[src/rtl/zynet_pkg.sv]
// Shared zyNet definitions: default result-vector geometry and the serializer state type.
package zynet_pkg;

    localparam int ZYNET_WORD_SIZE   = 16;
    localparam int ZYNET_OUTPUT_SIZE = 10;

    typedef enum logic {
        IDLE   = 1'b0,
        STREAM = 1'b1
    } state_t;

endpackage

[src/rtl/zynet_output_serializer_if.sv]
// Result-vector intake (valid/yumi) and word stream (valid/ready) bundle for the serializer.
// Argmax signals exist only when ZYNET_OUTPUT_SERIALIZER_ARGMAX_EN is defined.
interface zynet_output_serializer_if #(
    parameter int WORD_SIZE   = 16,
    parameter int OUTPUT_SIZE = 10
);
    localparam int IDX_W = $clog2(OUTPUT_SIZE);

    logic                                  valid_i;
    logic [OUTPUT_SIZE-1:0][WORD_SIZE-1:0] data_i;
    logic                                  yumi_o;
    logic                                  valid_o;
    logic                                  ready_i;
    logic [WORD_SIZE-1:0]                  data_o;
    logic [IDX_W-1:0]                      index_o;
    logic                                  last_o;
`ifdef ZYNET_OUTPUT_SERIALIZER_ARGMAX_EN
    logic [IDX_W-1:0]                      argmax_o;
    logic                                  argmax_valid_o;
`endif

    // Serializer side: consumes the vector, produces the stream.
    modport slave (
        input  valid_i, data_i, ready_i,
        output yumi_o, valid_o, data_o, index_o, last_o
`ifdef ZYNET_OUTPUT_SERIALIZER_ARGMAX_EN
        , output argmax_o, argmax_valid_o
`endif
    );

    modport master (
        output valid_i, data_i, ready_i,
        input  yumi_o, valid_o, data_o, index_o, last_o
`ifdef ZYNET_OUTPUT_SERIALIZER_ARGMAX_EN
        , input argmax_o, argmax_valid_o
`endif
    );

endinterface

[src/rtl/zynet_output_serializer_argmax_tracker.sv]
// Running signed maximum over a streamed vector; reports the winning index once per vector.
module argmax_tracker #(
    parameter int WORD_SIZE = 16,
    parameter int IDX_W     = 4
) (
    input  logic                        clk,
    input  logic                        rst_n,
    input  logic signed [WORD_SIZE-1:0] word,
    input  logic [IDX_W-1:0]            index,
    input  logic                        load,
    input  logic                        update,
    input  logic                        done,
    output logic [IDX_W-1:0]            argmax,
    output logic                        argmax_valid
);

    logic signed [WORD_SIZE-1:0] max_reg, max_next;
    logic [IDX_W-1:0]            max_idx_reg, max_idx_next;
    logic [IDX_W-1:0]            argmax_reg;
    logic                        valid_reg;
    logic                        take;

    // Strict compare so equal values keep the earliest index.
    always_comb begin
        take         = load | (update & (word > max_reg));
        max_next     = take ? word  : max_reg;
        max_idx_next = take ? index : max_idx_reg;
    end

    always_ff @(posedge clk or negedge rst_n) begin
        if (!rst_n) begin
            max_reg     <= '0;
            max_idx_reg <= '0;
            argmax_reg  <= '0;
            valid_reg   <= 1'b0;
        end else begin
            if (load | update) begin
                max_reg     <= max_next;
                max_idx_reg <= max_idx_next;
            end
            if (done) begin
                argmax_reg <= max_idx_next;
            end
            valid_reg <= done;
        end
    end

    assign argmax       = argmax_reg;
    assign argmax_valid = valid_reg;

endmodule

[src/rtl/zynet_output_serializer.sv]
// Captures a parallel result vector and replays it one word per valid/ready handshake.
// Define ZYNET_OUTPUT_SERIALIZER_ARGMAX_EN to add the signed argmax tracker.
module zynet_output_serializer
    import zynet_pkg::*;
#(
    parameter int WORD_SIZE   = ZYNET_WORD_SIZE,
    parameter int OUTPUT_SIZE = ZYNET_OUTPUT_SIZE
) (
    input  logic                          clk_i,
    input  logic                          reset_i,
    zynet_output_serializer_if.slave      bus
);

    localparam int               IDX_W    = $clog2(OUTPUT_SIZE);
    localparam logic [IDX_W-1:0] LAST_IDX = IDX_W'(OUTPUT_SIZE - 1);

    state_t               state_reg, state_next;
    logic [IDX_W-1:0]     idx_reg, idx_next;
    logic [WORD_SIZE-1:0] word_buf_reg [OUTPUT_SIZE];

    logic stream_valid;
    logic at_last;
    logic handshake;
    logic yumi;

    always_comb begin
        stream_valid = (state_reg == STREAM);
        at_last      = (idx_reg == LAST_IDX);
        handshake    = stream_valid & bus.ready_i;
        yumi         = 1'b0;
        state_next   = state_reg;
        idx_next     = idx_reg;
        case (state_reg)
            IDLE: begin
                yumi = bus.valid_i;
                if (yumi) begin
                    state_next = STREAM;
                end
            end
            STREAM: begin
                // A waiting vector is only taken on the final handshake, so no bubble.
                yumi = bus.valid_i & handshake & at_last;
                if (handshake && at_last && !yumi) begin
                    state_next = IDLE;
                end
            end
            default: begin
                state_next = IDLE;
            end
        endcase
        if (yumi) begin
            idx_next = '0;
        end else if (handshake) begin
            idx_next = at_last ? '0 : idx_reg + IDX_W'(1);
        end
    end

    always_ff @(posedge clk_i or negedge reset_i) begin
        if (!reset_i) begin
            state_reg <= IDLE;
            idx_reg   <= '0;
        end else begin
            state_reg <= state_next;
            idx_reg   <= idx_next;
        end
    end

    generate
        for (genvar gi = 0; gi < OUTPUT_SIZE; gi++) begin : g_word_buf
            always_ff @(posedge clk_i or negedge reset_i) begin
                if (!reset_i) begin
                    word_buf_reg[gi] <= '0;
                end else if (yumi) begin
                    word_buf_reg[gi] <= bus.data_i[gi];
                end
            end
        end
    endgenerate

    // Gating with reset keeps yumi low while the asynchronous reset is held.
    assign bus.yumi_o  = yumi & reset_i;
    assign bus.valid_o = stream_valid;
    assign bus.data_o  = word_buf_reg[idx_reg];
    assign bus.index_o = idx_reg;
    assign bus.last_o  = stream_valid & at_last;

`ifdef ZYNET_OUTPUT_SERIALIZER_ARGMAX_EN
    argmax_tracker #(
        .WORD_SIZE (WORD_SIZE),
        .IDX_W     (IDX_W)
    ) u_argmax_tracker (
        .clk          (clk_i),
        .rst_n        (reset_i),
        .word         (word_buf_reg[idx_reg]),
        .index        (idx_reg),
        .load         (handshake & (idx_reg == '0)),
        .update       (handshake & (idx_reg != '0)),
        .done         (handshake & at_last),
        .argmax       (bus.argmax_o),
        .argmax_valid (bus.argmax_valid_o)
    );
`endif

endmodule

[src/flat_wrapper.sv]
// flat-port wrapper written by rule: the top's interface ports become plain ports
module zynet_output_serializer_flat import zynet_pkg::*;
#(
    parameter int WORD_SIZE   = ZYNET_WORD_SIZE,
    parameter int OUTPUT_SIZE = ZYNET_OUTPUT_SIZE
)
  (clk_i, reset_i, bus_valid_i, bus_data_i, bus_ready_i, bus_yumi_o, bus_valid_o, bus_data_o, bus_index_o, bus_last_o);
  zynet_output_serializer_if #(.WORD_SIZE(WORD_SIZE), .OUTPUT_SIZE(OUTPUT_SIZE)) bus_i ();
  input  logic clk_i;
  input  logic reset_i;
  input wire logic [$bits(bus_i.valid_i)-1:0] bus_valid_i;
  input wire logic [$bits(bus_i.data_i)-1:0] bus_data_i;
  input wire logic [$bits(bus_i.ready_i)-1:0] bus_ready_i;
  output wire logic [$bits(bus_i.yumi_o)-1:0] bus_yumi_o;
  output wire logic [$bits(bus_i.valid_o)-1:0] bus_valid_o;
  output wire logic [$bits(bus_i.data_o)-1:0] bus_data_o;
  output wire logic [$bits(bus_i.index_o)-1:0] bus_index_o;
  output wire logic [$bits(bus_i.last_o)-1:0] bus_last_o;
  assign bus_i.valid_i = bus_valid_i;
  assign bus_i.data_i = bus_data_i;
  assign bus_i.ready_i = bus_ready_i;
  assign bus_yumi_o = bus_i.yumi_o;
  assign bus_valid_o = bus_i.valid_o;
  assign bus_data_o = bus_i.data_o;
  assign bus_index_o = bus_i.index_o;
  assign bus_last_o = bus_i.last_o;
  zynet_output_serializer #(.WORD_SIZE(WORD_SIZE), .OUTPUT_SIZE(OUTPUT_SIZE)) u_core (.clk_i(clk_i), .reset_i(reset_i), .bus(bus_i));
endmodule
[config.mk]
export PLATFORM = asap7
export DESIGN_NAME = zynet_output_serializer_flat
export DESIGN_NICKNAME = d
export VERILOG_FILES = /design/src/rtl/zynet_pkg.sv /design/src/rtl/zynet_output_serializer_if.sv /design/src/rtl/zynet_output_serializer_argmax_tracker.sv /design/src/rtl/zynet_output_serializer.sv /design/src/flat_wrapper.sv
export SDC_FILE = /design/constraint.sdc
export NUM_CORES = 1
export LEC_CHECK = 0
export BUFFER_PORTS_ARGS = -buffer_cell BUFx2_ASAP7_75t_R
export CORE_MARGIN = 1
export CORE_UTILIZATION = 25
export CORNER = BC
export DETAILED_ROUTE_END_ITERATION = 7
export PLACE_DENSITY = 0.47
export SETUP_SLACK_MARGIN = 30.0
export SLEW_MARGIN = 20
export SYNTH_ARGS = -nofsm -noshare
export SYNTH_HDL_FRONTEND = slang
export SYNTH_HIERARCHICAL = 1
export SYNTH_MINIMUM_KEEP_SIZE = 0
export SYNTH_SLANG_ARGS = --single-unit
[constraint.sdc]
# times in ps, capacitances in fF
create_clock -name clk_i -period 380 [get_ports clk_i]
set_clock_uncertainty 15 [all_clocks]
set_input_delay 19 -clock clk_i [delete_from_list [all_inputs] [get_ports clk_i]]
set_output_delay 19 -clock clk_i [all_outputs]
set_load 1 [all_outputs]
==> impl_metrics.sql <==
INSERT INTO impl_metrics (metric_group, metric, value, unit) VALUES
('clocking', 'clock_path_buffers', '2', ''),
('clocking', 'cts-buffers-inserted', '17', ''),
('sta', 'rsz0062_at_grt', 'false', ''),
('clocking', 'cts.root.buffer_cell', 'BUFx8', ''),
('drt', 'detail_route.drc_violations', '0', ''),
('hold_path', 'min_path_type', 'in2async', ''),
('cells_and_area', 'flip_flop_count_of_the_largest_register_all_copies_and_words_added', '160', ''),
('sta', 'fmax', '3040', 'MHz'),
('cells_and_area', 'synthToLayoutAreaGrowth', '45.1', '%'),
('setup_path', 'critical_path.max_fanout', '95', ''),
('placed_design', 'gp_congestion', '0.560', ''),
('global_route', 'grt_max_degree', '96', ''),
('sta', 'setup_viol', '0', ''),
('floorplan', 'placementRows', '85', ''),
('job', 'maxCapViolations', '0', ''),
('placed_design', 'dp_worst_setup_slack', '96.2', 'ps'),
('clocking', 'tritoncts', 'done', ''),
('cells_and_area', 'layout.nets', '1919', ''),
('floorplan', 'floorplan.initialDensity', '25.4', '%'),
('floorplan', 'die_area', '639', 'sq um'),
('synthesis', 'synth_comb_area_leader', 'compound AO/OA/AOI/OAI gates', ''),
('global_route', 'track_usage', '8.30', '%'),
('setup_path', 'r2r_cells', '6', ''),
('floorplan', 'die_height', '25.3', 'um'),
('synthesis', 'postSynthAreaPerCell', '0.135', 'sq um'),
('synthesis', 'synth.yosys.warnings', '33', ''),
('sta', 'final_max_slew_viol_count', '0', ''),
('setup_path', 'critPathCapture', 'u_core/word_buf_reg[73]$_DFFE_PN0P_', ''),
('sta', 'timing.max_slew.rel_slack', '32.3', '%'),
('floorplan', 'die_width', '25.3', 'um'),
('setup_path', 'regToRegSetupSlack', '51', 'ps'),
('drt', 'wl_per_cell', '2.29', 'um'),
('cells_and_area', 'finish.instance_area', '197', 'sq um'),
('global_route', 'grt_pass1_wl', '6.46', 'mm'),
('synthesis', 'post_synth_and_or_nand_nor_area_fraction', '8.51', '%'),
('synthesis', 'complex_gate_fraction_of_the_synthesized_area', '34.1', '%'),
('synthesis', 'post_synth_xor_area_fraction', '0.118', '%'),
('synthesis', 'yosys-top-cells-area', 'DFFASRHQNx1 46%, OA211x2 17%, AO21x1 9.0%', ''),
('synthesis', 'synthCells', '1002', ''),
('sta', 'worst_hold_slack', '-1.40', 'ps'),
('clocking', 'cts.sink_count', '165', ''),
('outcome', 'outcome', 'complete, but fails checks', ''),
('setup_path', 'timing.critical_path.to_type', 'register', ''),
('setup_path', 'worst_ep_required_time', '420', 'ps'),
('placed_design', 'portBuffers', '186', ''),
('clocking', 'cts.clk_slew.worst_paths', '10', 'ps'),
('setup_path', 'max_stage_delay', '56', 'ps'),
('drt', 'wl_m4', '374', 'um'),
('drt', 'detail_route.wirelength', '4.43', 'mm'),
('sta', 'timing.final.ws_setup', '51.0', 'ps'),
('setup_path', 'critical_path.startpoint_type', 'register', ''),
('outcome', 'failed_checks', 'hold timing', ''),
('synthesis', 'mappedNetlistArea', '135', 'sq um'),
('global_route', 'globalRoute.totalOverflow', '0', ''),
('clocking', 'clk_latency', '65', 'ps'),
('clocking', 'postCtsResizedCells', '0', ''),
('setup_path', 'timing.critical_path.arrival', '369', 'ps'),
('setup_path', 'worst-path-stages', '6', ''),
('drt', 'drt_pass1_iterations', '6', ''),
('setup_path', 'critical_setup_path_class', 'reg2reg', ''),
('power', 'worst_ir_drop_vdd', '7340', 'uV'),
('synthesis', 'synth_top_area_share', '46.2', '%'),
('setup_path', 'cp_cell_sequence', 'BUFx3 > AND5x2 > BUFx24 > OA211x2 > BUFx2 > AO21x2', ''),
('sta', 'worst-slew-pin-transition', '217', 'ps'),
('sta', 'fin_tns_setup', '0', 'ps'),
('drt', 'drt_antenna_net_count', '0', ''),
('synthesis', 'post_synth_num_cell_types', '26', ''),
('cells_and_area', 'antenna_cells_inserted', '0', ''),
('sta', 'report.final.hold_viol_count', '2', ''),
('drt', 'detail_route.wirelength.m2', '1.84', 'mm'),
('floorplan', 'core-area', '533', 'sq um');
==> synth_stat cells <==
| cell | instances |
|---|---|
| OA211x2 | 193 |
| INVx1 | 166 |
| DFFASRHQNx1 | 165 |
| AO21x1 | 139 |
| BUFx2 | 86 |
| NAND2x1 | 66 |
| AO21x2 | 57 |
| OA21x2 | 32 |
| AND2x2 | 18 |
| NOR2x1 | 18 |
| AO32x1 | 16 |
| OR3x1 | 16 |
| BUFx4f | 9 |
| AND3x1 | 5 |
| OAI21x1 | 3 |
| AOI21x1 | 2 |
| BUFx3 | 2 |
| AND5x1 | 1 |
| AND5x2 | 1 |
| BUFx6f | 1 |
| INVx3 | 1 |
| NAND3x1 | 1 |
| OR2x2 | 1 |
| OR5x1 | 1 |
| TIEHIx1 | 1 |
| XNOR2x2 | 1 |
==> cells by family after synthesis <==
logic type / Yosys count
flops: 165
xor+xnor: 1
other cells: 1
simple gates: 128
compound gates: 442
buf+inv: 265
==> stage by stage <==
step / std cells / power (W) / utilization (%)
finish: 1938 / 0.00408 / 36.9
global route: 1938 / 0.00422 / 36.9
CTS: 1768 / 0.00405 / 34.6
detailed placement: 1441 / 0.00321 / 29.2
global placement: 1441 / 0.00321 / 29.2
floorplan: 1166 / 0.00280 / -
==> cell usage in the layout, fill, tap and decap left out, types with 8 or more instances in the layout <==
master | synthesis | layout
AND2x2 | 18 | 18
AO21x1 | 139 | 139
AO21x2 | 57 | 57
AO32x1 | 16 | 16
BUFx16f | 0 | 16
BUFx2 | 86 | 650
BUFx3 | 2 | 11
BUFx6f | 1 | 8
DFFASRHQNx1 | 165 | 165
INVx1 | 166 | 166
NAND2x1 | 66 | 66
NOR2x1 | 18 | 18
OA211x2 | 193 | 193
OA21x2 | 32 | 32
OR3x1 | 16 | 16
TIEHIx1 | 1 | 165
==> repair_timing <==
| item | CTS | global route |
|---|---|---|
| endpoints found under the hold margin | 216 | 66 |
| setup buffers | 0 | 2 |
| hold buffers | 295 | 168 |
| endpoints found under the setup margin | 0 | 1 |
==> final cells by class <==
type	count	area, sq um
tap	170	4.96
multi-input combinational	571	57.9
timing repair buffer	668	49.8
clock inverter	10	0.860
tie	165	7.22
sequential	165	62.5
clock buffer	22	5.98
fill	2762	336
inverter	167	7.33
==> worst reg2reg max path, delay by kind of cell (launching register included) <==
kind	cells	stage delay, ps
AO/OA/AOI/OAI	2	139
buffers and inverters	3	81
flip-flops	1	39
AND/OR/NAND/NOR	1	46
==> power by group <==
part           internal, W  total, W  leakage (nW)  switching [W]
logic              0.00104   0.00198          80.8       0.000943
registers          0.00114   0.00133          18.6       0.000196
clock network     0.000461  0.000769          6.55       0.000308
==> metal layers <==
metal	vias to the layer above	global-route usage [%]	part of all wire, %
M7	-	0	0
M4	108	3.30	8.4
M5	0	1.97	2.9
M1	4790	-	-
M3	676	15.8	47
M6	0	0	0
M2	7036	19.7	42
==> worst min path at each step <==
stage / end / from / cells after the start / slack, ps
detailed placement: u_core/word_buf_reg[149]$_DFFE_PN0P_ / u_core/word_buf_reg[149]$_DFFE_PN0P_ / 1 / 26
CTS: u_core/word_buf_reg[113]$_DFFE_PN0P_ / bus_data_i[33] / 3 / -25
global route: u_core/word_buf_reg[25]$_DFFE_PN0P_ / bus_data_i[137] / 5 / -0.2
global placement: u_core/word_buf_reg[149]$_DFFE_PN0P_ / u_core/word_buf_reg[149]$_DFFE_PN0P_ / 1 / 26
floorplan: u_core/bus.index_o[0]$_DFFE_PN0P_ / reset_i / 0 / -13
finish: u_core/word_buf_reg[149]$_DFFE_PN0P_ / reset_i / 5 / -1
No activity file was read; power rests on OpenSTA's default activity.
